### config.mk
export PLATFORM = ihp-sg13g2
export DESIGN_NAME = motor_drive_pwm
export DESIGN_NICKNAME = d
export VERILOG_FILES = /design/src/rtl/motor_drive_pwm.sv
export SDC_FILE = /design/constraint.sdc
export NUM_CORES = 1
export LEC_CHECK = 0
export BUFFER_PORTS_ARGS = -buffer_cell sg13g2_buf_4
export CELL_PAD_IN_SITES_DETAIL_PLACEMENT = 1
export CELL_PAD_IN_SITES_GLOBAL_PLACEMENT = 1
export CORE_MARGIN = 20
export CORE_UTILIZATION = 40
export DETAILED_ROUTE_END_ITERATION = 6
export PLACE_DENSITY_LB_ADDON = 0.08
export SLEW_MARGIN = 20
export SYNTH_ARGS = -nofsm -noshare
export SYNTH_HDL_FRONTEND = slang
export SYNTH_SLANG_ARGS = --single-unit
export TNS_END_PERCENT = 5
### constraint.sdc
create_clock -name clk -period 2.6 [get_ports clk]
set_input_delay 0.39 -clock clk [delete_from_list [all_inputs] [get_ports clk]]
set_output_delay 0.39 -clock clk [all_outputs]
set_load 0.01 [all_outputs]
### src/rtl/motor_drive_pwm.sv
// motor_drive_pwm: two-channel L298 IN1/IN2 + PWM driver with braked direction reversal.
// Optional MOTOR_RAMP_EN: soft-ramp duty after start/reversal; undefined drives straight to target.
module motor_drive_pwm #(
  parameter int unsigned PWM_BITS     = 8,
  parameter int unsigned PRESC        = 196,
  parameter int unsigned DEADTIME_PER = 4,
  parameter int unsigned RAMP_STEP    = 8
) (
  input  logic                clk,
  input  logic                rst_n,
  input  logic                enable,
  input  logic [1:0]          directie_driverA,
  input  logic [1:0]          directie_driverB,
  input  logic [PWM_BITS-1:0] duty_a,
  input  logic [PWM_BITS-1:0] duty_b,
  output logic [1:0]          in_a,
  output logic                pwm_a,
  output logic [1:0]          in_b,
  output logic                pwm_b,
  output logic [1:0]          state_a,
  output logic [1:0]          state_b
);

  localparam int unsigned PS_W = $clog2(PRESC + 1);
  localparam int unsigned DT_W = $clog2(DEADTIME_PER + 1);
  localparam logic [PWM_BITS-1:0] CNT_MAX = PWM_BITS'((1 << PWM_BITS) - 2);

  typedef enum logic [1:0] {
    ST_IDLE  = 2'd0,
    ST_BRAKE = 2'd1,
    ST_RAMP  = 2'd2,
    ST_RUN   = 2'd3
  } state_e;

`ifdef MOTOR_RAMP_EN
  localparam state_e ST_START = ST_RAMP;
`else
  localparam state_e ST_START = ST_RUN;
`endif

  if (PRESC < 1 || DEADTIME_PER < 1 || RAMP_STEP < 1 || PWM_BITS < 2) begin : g_cfg_chk
    $error("motor_drive_pwm: invalid parameter set");
  end

  // Shared timebase: prescaler ticks drive a 0..2^PWM_BITS-2 period counter.
  logic [PS_W-1:0]     presc_q, presc_d;
  logic [PWM_BITS-1:0] cnt_q, cnt_d;
  logic                tick_c, period_end_c;
  logic                en_q;

  always_comb begin
    tick_c       = (presc_q == PS_W'(PRESC - 1));
    period_end_c = tick_c && (cnt_q == CNT_MAX);
    presc_d      = tick_c ? '0 : presc_q + PS_W'(1);
    cnt_d        = cnt_q;
    if (tick_c) begin
      cnt_d = period_end_c ? '0 : cnt_q + PWM_BITS'(1);
    end
  end

  always_ff @(posedge clk or negedge rst_n) begin
    if (!rst_n) begin
      presc_q <= '0;
      cnt_q   <= '0;
      en_q    <= 1'b0;
    end else begin
      presc_q <= presc_d;
      cnt_q   <= cnt_d;
      en_q    <= enable;
    end
  end

  logic [1:0]          dir_in   [2];
  logic [PWM_BITS-1:0] duty_in  [2];
  logic [1:0]          in_out   [2];
  logic [1:0]          st_out   [2];
  logic                pwm_out  [2];

  assign dir_in[0]  = directie_driverA;
  assign dir_in[1]  = directie_driverB;
  assign duty_in[0] = duty_a;
  assign duty_in[1] = duty_b;

  for (genvar c = 0; c < 2; c++) begin : g_ch
    state_e              state_q, state_d;
    logic [1:0]          dir_q, cur_dir_q, cur_dir_d, req_dir_q, req_dir_d;
    logic [1:0]          in_q, in_d;
    logic [PWM_BITS-1:0] tgt_q, duty_eff_q, duty_eff_d, start_duty_c;
    logic [DT_W-1:0]     dt_q, dt_d;
    logic                pwm_q, pwm_d, stop_c, rev_c;
`ifdef MOTOR_RAMP_EN
    logic [PWM_BITS:0]   ramp_sum_c;
`endif

    // Per-channel next state; outputs are derived from the next state so they register with it.
    always_comb begin
      state_d    = state_q;
      cur_dir_d  = cur_dir_q;
      req_dir_d  = req_dir_q;
      duty_eff_d = duty_eff_q;
      dt_d       = dt_q;
      stop_c     = !en_q || (dir_q == 2'b00) || (dir_q == 2'b11);
      rev_c      = (dir_q != cur_dir_q);
`ifdef MOTOR_RAMP_EN
      start_duty_c = '0;
      ramp_sum_c   = {1'b0, duty_eff_q} + (PWM_BITS + 1)'(RAMP_STEP);
`else
      start_duty_c = tgt_q;
`endif

      if (stop_c) begin
        state_d    = ST_IDLE;
        duty_eff_d = '0;
      end else begin
        case (state_q)
          ST_IDLE: begin
            if (rev_c && (cur_dir_q != 2'b00)) begin
              state_d   = ST_BRAKE;
              req_dir_d = dir_q;
              dt_d      = '0;
            end else begin
              state_d    = ST_START;
              cur_dir_d  = dir_q;
              duty_eff_d = start_duty_c;
            end
          end
          ST_BRAKE: begin
            req_dir_d = dir_q;
            if (period_end_c) begin
              dt_d = dt_q + DT_W'(1);
              if (dt_d == DT_W'(DEADTIME_PER)) begin
                state_d    = ST_START;
                cur_dir_d  = req_dir_d;
                duty_eff_d = start_duty_c;
              end
            end
          end
`ifdef MOTOR_RAMP_EN
          ST_RAMP: begin
            if (rev_c) begin
              state_d   = ST_BRAKE;
              req_dir_d = dir_q;
              dt_d      = '0;
            end else if (period_end_c) begin
              if (ramp_sum_c >= {1'b0, tgt_q}) begin
                duty_eff_d = tgt_q;
                state_d    = ST_RUN;
              end else begin
                duty_eff_d = ramp_sum_c[PWM_BITS-1:0];
              end
            end
          end
`endif
          ST_RUN: begin
            if (rev_c) begin
              state_d   = ST_BRAKE;
              req_dir_d = dir_q;
              dt_d      = '0;
            end else if (period_end_c) begin
              duty_eff_d = tgt_q;
            end
          end
          default: state_d = ST_IDLE;
        endcase
      end

      in_d  = 2'b00;
      pwm_d = 1'b0;
      case (state_d)
        ST_BRAKE: begin
          in_d  = 2'b11;
          pwm_d = 1'b1;
        end
        ST_RAMP, ST_RUN: begin
          in_d  = cur_dir_d;
          pwm_d = (cnt_d < duty_eff_d);
        end
        default: ;
      endcase
    end

    always_ff @(posedge clk or negedge rst_n) begin
      if (!rst_n) begin
        state_q    <= ST_IDLE;
        dir_q      <= '0;
        tgt_q      <= '0;
        cur_dir_q  <= '0;
        req_dir_q  <= '0;
        duty_eff_q <= '0;
        dt_q       <= '0;
        in_q       <= '0;
        pwm_q      <= 1'b0;
      end else begin
        state_q    <= state_d;
        dir_q      <= dir_in[c];
        tgt_q      <= duty_in[c];
        cur_dir_q  <= cur_dir_d;
        req_dir_q  <= req_dir_d;
        duty_eff_q <= duty_eff_d;
        dt_q       <= dt_d;
        in_q       <= in_d;
        pwm_q      <= pwm_d;
      end
    end

    assign in_out[c]  = in_q;
    assign pwm_out[c] = pwm_q;
    assign st_out[c]  = 2'(state_q);
  end

  assign in_a    = in_out[0];
  assign pwm_a   = pwm_out[0];
  assign state_a = st_out[0];
  assign in_b    = in_out[1];
  assign pwm_b   = pwm_out[1];
  assign state_b = st_out[1];

endmodule

==> results.toml, run 1 <==
[pwr]
power_leakage_nw = 536
switching_share = 0.185
p_comb_frac = 0.122
sequentialPowerShare = 0.594
p_total_mw = 2.74
power_density_nw_per_um2 = 367
pwr-share-clk = 0.284
power.switching_mw = 0.507
p_int_mw = 2.23
vdd_drop_max_mv = 2.78

[yosys]
synth_common_cells = "dfrbpq_1, nand2_1, inv_1"
ys.flop_type = "dfrbpq_1"
syn_area_per_cell_um2 = 17.5
ys_ff_latch = 73
ys_types = 35
synth_area_leader_cell = "dfrbpq_1"
syn_nets = 401
netlist_area_um2 = 6620
syn_inst = 378
ys_seq_area_frac = 0.541
synth_top_cells_by_area = "dfrbpq_1, o21ai_1, nand2_1"
synth_top_cell_area_share = 0.541
yosys_warnings = 1
synth.most_common_cell = "dfrbpq_1"

[grt]
grt_pass1_vias = 3028
grt_pass1_wl_mm = 18.8
grt_start_max_net_pins = 17
antenna_found_initial = 0
grt_usage = 0.0582
grt-ovfl-total = 0

[status]
failed_checks = "fanout limit"
status = "finished with violations"

[setup_path]
cp-end-kind = "flop"
r2r_slack_ns = 0.40
critPathKind = "reg2reg"
critPathLaunchType = "flop"
cp_max_fo = 6
arrival_ns = 2.42
reg2reg_from = "cnt_q[4]$_DFF_PN0_"
worstPathRequired_ns = 2.82
r2r-end = "pwm_b$_DFF_PN0_"
reg2reg_depth = 11

[clocking]
cts_repair_resize_count = 0
hold_buffers = 0
h-tree-depth = 4
clk_pin_slew_ns = 0.03
cts_setup_buffers = 0
clock_tree.buffer_depth = 2
clkLatencyLatePin_ns = 0.34
cts_sinks = 73
cts_tree = "built"
cts_buffers = 17
cts_root_buf = "buf_4"

[final_layout]
drive_gt1_frac = 0.152
fillers = 1065
fin_util = 0.467
antenna_cells = 0
finalInstanceArea_um2 = 7460
area_growth_pct = 12.8
fin_nets = 460
stdcell_count = 442

[timing]
worstMarginPinSlew_ns = 0.398
fin_crit_ns = 2.20
maxSlewHeadroom = 0.841
setup_slack_ns = 0.401
fanout_violations = 1
period_share = 0.846
rsz0062_at_grt = "false"
setup_tns_ns = 0
hold_slack_ns = 0.137
fin_skew_ns = 0.00625
setup_violations = 0
slew_violations = 0
max_freq_mhz = 455
finalHoldViolCount = 0

[route]
vias = 2769
drc_errors = 0
wl_mm = 11.4
drt_iter0_markers = 107
drtPass1Iterations = 4
ant_nets = 0
wl_per_cell_um = 25.8
viasPerCell = 6.26

[floorplanning]
start_util = 0.414
die_h_um = 169
core_area_um2 = 16000
fp.dieW_um = 169
pin_count = 33
taps = 0
die_area_um2 = 28400
core.rowCount = 33

[placement]
io_buffer_count = 32
post_dp_cell_area_um2 = 7030
pre_cts_ws_ns = 0.413
dp_hpwl_mm = 8.83
dp_cells = 418
gp_congestion = 0.479

[hold_path]
worstHoldPathType = "in2reg"
min_to = "g_ch[1].start_duty_c[5]$_DFF_PN0_"
min-delay-start = "duty_b[5]"
hold_depth = 1

[job]
cap_violations = 0
-- worst max path at each step --
stage	endpoint	cells past startpoint	startpoint	slack, ns
floorplan	pwm_b$_DFF_PN0_	13	presc_q[0]$_DFF_PN0_	0.88
global placement	pwm_b$_DFF_PN0_	11	cnt_q[1]$_DFF_PN0_	0.54
detailed placement	pwm_b$_DFF_PN0_	11	cnt_q[1]$_DFF_PN0_	0.41
CTS	pwm_b$_DFF_PN0_	11	cnt_q[1]$_DFF_PN0_	0.39
global route	pwm_b$_DFF_PN0_	11	cnt_q[1]$_DFF_PN0_	0.19
finish	pwm_b$_DFF_PN0_	11	cnt_q[4]$_DFF_PN0_	0.40
-- cell type report --
type	count	area (µm²)	share of cell area
Sequential cell	73	3580	0.479
Clock inverter	7	38.1	0.00511
Multi-Input combinational cell	262	2680	0.359
Clock buffer	17	392	0.0525
Timing Repair Buffer	50	595	0.0797
Inverter	33	180	0.0241
-- logic make-up (layout without fill, tap and decap cells) --
| logic type | Yosys count | after routing | synth area share |
|---|---|---|---|
| buffers and inverters | 43 | 107 | 0.0540 |
| AOI/OAI and AO/OA | 74 | 74 | 0.115 |
| DFF | 73 | 73 | 0.541 |
| xor gates and xnor gates | 13 | 13 | 0.0285 |
| and+or+nand+nor | 160 | 160 | 0.219 |
| muxes | 15 | 15 | 0.0431 |
-- worst max-delay path: stages, from the launching register on --
cell	delay (ns)
dfrbpq_1	0.22
nand4_1	0.25
nor3_2	0.20
nand2_2	0.13
o21ai_1	0.36
buf_1	0.23
mux2_2	0.15
nand4_1	0.11
a221oi_1	0.17
o21ai_1	0.10
o21ai_1	0.05
a21o_1	0.11
-- flip-flops by register name, indices dropped and copies added (netlist names) --
register and flops:
g_ch.dir_q 4, state_a 2, in_a 2, g_ch.start_duty_c 16, pwm_b 1, en_q 1, cnt_q 8, in_b 2
g_ch.duty_eff_q 16, g_ch.dt_q 6, pwm_a 1, g_ch.cur_dir_q 4, presc_q 8, state_b 2
-- power groups by stage --
| stage | clock network [mW] | registers (mW) | logic [mW] |
|---|---|---|---|
| after global routing | 0.841 | 1.63 | 0.377 |
| final | 0.778 | 1.63 | 0.335 |
| after floorplan | 0 | 1.64 | 0.242 |
| after CTS | 0.802 | 1.63 | 0.340 |
| after detailed placement | 0 | 1.64 | 0.340 |
| after global placement | 0 | 1.64 | 0.334 |
-- cell usage in the layout (no fill, tap or decap), drive strengths merged, types with 12 or more instances in the layout --
cell    netlist  final
nor2b        15     15
o21ai        32     32
a21oi        18     18
nand4        12     12
nand3        16     16
nor2         27     27
a21o         12     12
buf          10     67
and2         12     12
mux2         15     15
dfrbpq       73     73
inv          33     40
nand2        39     39
-- routing by layer --
layer | routed length [µm] | track usage | vias to the layer above
Metal1 | - | - | 1471
Metal2 | 6250 | 0.145 | 1274
Metal3 | 5060 | 0.0935 | 24
Metal4 | 98 | 0 | 0
Metal5 | 0 | 0 | -
No activity file was read; power rests on OpenSTA's default activity.
==> run 2: changes to the inputs <==
--- a/config.mk
+++ b/config.mk
@@ -5,6 +5,7 @@
 export SDC_FILE = /design/constraint.sdc
 export NUM_CORES = 1
 export LEC_CHECK = 0
+export ABC_AREA = 1
 export BUFFER_PORTS_ARGS = -buffer_cell sg13g2_buf_4
 export CELL_PAD_IN_SITES_DETAIL_PLACEMENT = 1
 export CELL_PAD_IN_SITES_GLOBAL_PLACEMENT = 1
==> constraint.sdc (replaced) <==
create_clock -name clk -period 2.1 [get_ports clk]
set_input_delay 0.315 -clock clk [delete_from_list [all_inputs] [get_ports clk]]
set_output_delay 0.315 -clock clk [all_outputs]
set_load 0.01 [all_outputs]
==> results.toml, run 2 <==
[status]
status = "finished with violations"
failed_checks = "fanout limit"

[timing]
setup_tns_ns = 0
fanout_violations = 1
max_freq_mhz = 537
fin_crit_ns = 1.86
maxSlewHeadroom = 0.879
fin_skew_ns = 0.00339
finalHoldViolCount = 0
slew_violations = 0
period_share = 0.887
worstMarginPinSlew_ns = 0.302
rsz0062_at_grt = "false"
setup_violations = 0

[route]
viasPerCell = 5.60
wl_mm = 11.0
drt_iter0_markers = 97
vias = 2621
wl_per_cell_um = 23.6
drtPass1Iterations = 4
ant_nets = 0
drc_errors = 0

[yosys]
ys_ff_latch = 73
yosys_warnings = 1
netlist_area_um2 = 6150
ys.flop_type = "dfrbpq_1"
ys_types = 21
synth_area_leader_cell = "dfrbpq_1"
syn_nets = 410
synth_top_cell_area_share = 0.582
synth.most_common_cell = "dfrbpq_1"
syn_inst = 387
synth_common_cells = "dfrbpq_1, nand2_1, inv_1"
syn_area_per_cell_um2 = 15.9
ys_seq_area_frac = 0.582
synth_top_cells_by_area = "dfrbpq_1, nand2_1, nor2_1"

[setup_path]
crit_start = "presc_q[0]$_DFF_PN0_"
arrival_ns = 2.08
cp_max_fo = 7
critPathLaunchType = "flop"
worstPathRequired_ns = 2.32
critPathKind = "reg2reg"
reg2reg_from = "presc_q[0]$_DFF_PN0_"
cp-end-kind = "flop"

[clocking]
clock_tree.buffer_depth = 2
cts_root_buf = "buf_4"
hold_buffers = 0
cts_buffers = 17
clkLatencyLatePin_ns = 0.34
cts_sinks = 73
h-tree-depth = 4
cts_tree = "built"
clk_pin_slew_ns = 0.03

[final_layout]
final_cell_mix = "dfrbpq_1, inv_1, nand2_1"
stdcell_count = 468
layout_commonest_cell = "dfrbpq_1"
fin_nets = 486
area_growth_pct = 17.3
antenna_cells = 0
drive_gt1_frac = 0.160

[floorplanning]
pin_count = 33
core_area_um2 = 14900
taps = 0
fp.dieW_um = 164
start_util = 0.412
die_h_um = 164
core.rowCount = 32
die_area_um2 = 26900

[pwr]
power_leakage_nw = 478
power_density_nw_per_um2 = 544
vdd_drop_max_mv = 11.3

[placement]
dp_cells = 435
io_buffer_count = 32
dp_hpwl_mm = 8.46
gp_congestion = 0.487

[hold_path]
worstHoldPathType = "in2reg"
min-delay-start = "duty_a[7]"

[grt]
grt_usage = 0.0604
grt_pass1_wl_mm = 18.1
grt-ovfl-total = 0
grt_start_max_net_pins = 17
grt_pass1_vias = 2835
antenna_found_initial = 0

[job]
cap_violations = 0
run 2: worst max-delay path, cell delays in order, from the launching register on:
cell and delay [ns]:
dfrbpq_1 0.23, nand2_2 0.08, nor2_2 0.07, nand2_2 0.09, nor2_2 0.16, buf_1 0.11
nand3_1 0.08, nand2_2 0.10, nand2_2 0.10, inv_1 0.09, nor2_1 0.07, nor2_1 0.10
nor2_1 0.05, nor2_1 0.07, nand2_1 0.06, nand2_1 0.04, nand2_1 0.05, nand2_1 0.04
nand2_1 0.05, nand2_1 0.04, nand2_1 0.05, nand2_1 0.03
run 2: area by class of cell:
cell class              instances  area (µm²)
multi-input cells             248        2180
clock inverters                 7        38.1
fillers                      1032        7710
repair buffers                 59         660
inverters                      64         359
flip-flops and latches         73        3580
clock buffers                  17         392
run 2: final timing paths:
check | to | slack (ns) | depth (start not counted)
worst max-delay path | pwm_b$_DFF_PN0_ | 0.24 | 21
worst min-delay path | g_ch[0].start_duty_c[7]$_DFF_PN0_ | 0.06 | 1
worst max register to register | pwm_b$_DFF_PN0_ | 0.24 | 21
worst min register to register | g_ch[0].dt_q[0]$_DFFE_PN0P_ | 0.30 | 2
max in group asynchronous | g_ch[1].duty_eff_q[2]$_DFF_PN0_ | 1.39 | 3
min in group asynchronous | in_b[1]$_DFF_PN0_ | 0.18 | 1
run 2: layer usage:
layer,wire length [µm],GRT usage,part of all wire,vias up
Metal1,-,-,-,1436
Metal2,6650,0.163,0.60,1170
Metal3,4330,0.0878,0.39,15
Metal4,59,0,0.0053,0
Metal5,0,0,0,-
run 2: logic make-up (layout without fill, tap and decap cells):
family,Yosys count,count (layout),synth area share
AND/OR/NAND/NOR,175,175,0.234
flip-flops,73,73,0.582
buffers and inverters,66,147,0.0632
AO/OA/AOI/OAI,65,65,0.102
XOR/XNOR,8,8,0.0189
run 2: power breakdown:
group	total, mW	internal (mW)	switching (mW)
registers	2.21	2.14	0.0702
clock network	0.955	0.584	0.371
logic	0.754	0.297	0.457
run 2: repair_timing:
item	4_1_cts	5_1_grt
setup endpoints to repair	0	1
gates resized for setup	0	1
setup buffers	0	9
run 2: per-stage QoR:
step | setup slack (ns) | hold WS, ns | util | cell area (µm²) | power, mW
after CTS | 0.149 | 0.0459 | 0.479 | 7140 | 3.94
after floorplan | 0.537 | 0.268 | - | 6150 | 2.72
after global routing | 0.00412 | 0.0224 | 0.483 | 7210 | 4.15
final | 0.238 | 0.0647 | 0.483 | 7210 | 3.92
after global placement | 0.204 | 0.282 | 0.450 | 6710 | 2.95
after detailed placement | 0.167 | 0.288 | 0.450 | 6710 | 2.97
==> run 3: changes to the inputs <==
--- a/config.mk
+++ b/config.mk
@@ -10,7 +10,8 @@
 export CELL_PAD_IN_SITES_DETAIL_PLACEMENT = 1
 export CELL_PAD_IN_SITES_GLOBAL_PLACEMENT = 1
 export CORE_MARGIN = 20
-export CORE_UTILIZATION = 40
+export CORE_UTILIZATION = 48
+export CTS_BUF_LIST = sg13g2_buf_8
 export DETAILED_ROUTE_END_ITERATION = 6
 export PLACE_DENSITY_LB_ADDON = 0.08
 export SLEW_MARGIN = 20
==> results.toml, run 3 (synthesis results as in run 2) <==
[timing]
slew_violations = 0
max_freq_mhz = 547
worstMarginPinSlew_ns = 0.320
setup_violations = 0
period_share = 0.871
fanout_violations = 1
fin_crit_ns = 1.83
setup_tns_ns = 0
maxSlewHeadroom = 0.872
setup_slack_ns = 0.271
rsz0062_at_grt = "false"
finalHoldViolCount = 0
fin_skew_ns = 0.00296

[grt]
grt_usage = 0.0670
grt-ovfl-total = 0
grt_start_max_net_pins = 17
antenna_found_initial = 0
grt_pass1_vias = 2804
grt_pass1_wl_mm = 17.6

[route]
wl_metal2_mm = 6.65
viasPerCell = 5.62
wl_mm = 10.8
drtPass1Iterations = 4
wl_metal3_mm = 4.05
wl_per_cell_um = 23.2
metal4WireLength_um = 121
drc_errors = 0
ant_nets = 0
vias = 2624
drt_iter0_markers = 83

[placement]
gp_congestion = 0.478
post_dp_cell_area_um2 = 6730
io_buffer_count = 32
pre_cts_ws_ns = 0.175
dp_hpwl_mm = 8.54

[setup_path]
critPathKind = "reg2reg"
crit_top_cell = "nand2_1"
crit_chain = "nand2_2 -> nor2_2 -> nand2_2 -> nor2_2 -> nand3_1 -> nand2_2 -> nand2_2 -> buf_2 -> nor2_1 -> nor3_2 -> nor2_1 -> nor2_1 -> nand2_1 -> nand2_1 -> nand2_1 -> nand2_1 -> nand2_1 -> nand2_1 -> nand2_1 -> nand2_1"
r2r-end = "pwm_a$_DFF_PN0_"
cp_max_fo = 7
slowest_delay_ns = 0.23
reg2reg_from = "presc_q[0]$_DFF_PN0_"
crit_start = "presc_q[0]$_DFF_PN0_"
crit_family = "simple AND/OR/NAND/NOR gates"
arrival_ns = 1.94
critPathLaunchType = "flop"
cp-end-kind = "flop"
r2r_slack_ns = 0.27
crit_buf_inv = 1
worstPathRequired_ns = 2.21
reg2reg_depth = 20
worst_path_max_delay_cell = "dfrbpq_1"

[final_layout]
layout_commonest_cell = "dfrbpq_1"
antenna_cells = 0
area_growth_pct = 17.4
final_cell_mix = "dfrbpq_1, inv_1, nand2_1"
fin_nets = 485
drive_gt1_frac = 0.165
finalInstanceArea_um2 = 7220

[floorplanning]
die_area_um2 = 23500
core.rowCount = 29
core_area_um2 = 12400
taps = 0
pin_count = 33
die_h_um = 153
start_util = 0.497
fp.dieW_um = 153

[clocking]
cts_root_buf = "buf_8"
clk_pin_slew_ns = 0.03
cts_sinks = 73
cts_buffers = 17
clock_tree.buffer_depth = 2
cts_tree = "built"
h-tree-depth = 4
clkLatencyLatePin_ns = 0.22

[status]
failed_checks = "fanout limit"
status = "finished with violations"

[pwr]
vdd_drop_max_mv = 5.02
power_density_nw_per_um2 = 548
power_leakage_nw = 317

[job]
cap_violations = 0

[hold_path]
min-delay-start = "duty_b[7]"
worstHoldPathType = "in2reg"
hold_depth = 1
min_to = "g_ch[1].start_duty_c[7]$_DFF_PN0_"
run 3: worst register-to-register path, stage delays in order, from the launching register on:
cell and delay [ns]:
dfrbpq_1 0.23, nand2_2 0.08, nor2_2 0.07, nand2_2 0.08, nor2_2 0.15, nand3_1 0.16, nand2_2 0.09, nand2_2 0.11
buf_2 0.13, nor2_1 0.10, nor3_2 0.07, nor2_1 0.06, nor2_1 0.04, nand2_1 0.04, nand2_1 0.04, nand2_1 0.04
nand2_1 0.05, nand2_1 0.04, nand2_1 0.05, nand2_1 0.04, nand2_1 0.05
run 3: metrics by stage:
stage                     power, mW  instances  utilization  hold WS (ns)
after floorplan                2.72        387            -         0.268
after global placement         2.94        437        0.544         0.282
after detailed placement       2.98        437        0.544         0.293
after CTS                      3.96        461        0.579         0.165
after global routing           4.16        467        0.584         0.152
final                          3.95        467        0.584         0.177
run 3: cell type report:
class	instances	area, µm²
inverter	64	359
clock inverter	7	38.1
timing repair buffer	58	657
multi-input combinational	248	2180
fill	823	5150
sequential	73	3580
clock buffer	17	401
run 3: worst max-delay path by stage:
stage                      endpoint  cells past startpoint
floorplan           pwm_a$_DFF_PN0_                     21
global placement    pwm_a$_DFF_PN0_                     20
detailed placement  pwm_a$_DFF_PN0_                     20
CTS                 pwm_a$_DFF_PN0_                     20
global route        pwm_a$_DFF_PN0_                     20
finish              pwm_a$_DFF_PN0_                     20
run 3: repair_timing:
item,in CTS,in global routing
hold buffers,0,0
setup endpoints to repair,0,1
resized for setup,0,2
setup buffers,0,6
run 3: power by group:
part	internal, mW	switching (mW)
combinational	0.302	0.469
clock	0.598	0.370
sequential	2.14	0.0717
total	3.04	0.910
run 3: metal layers:
metal	GRT usage	vias up	part of all wire
Metal5	0	-	0
Metal4	0	0	0.011
Metal3	0.0908	25	0.37
Metal2	0.189	1156	0.61
Metal1	-	1443	-
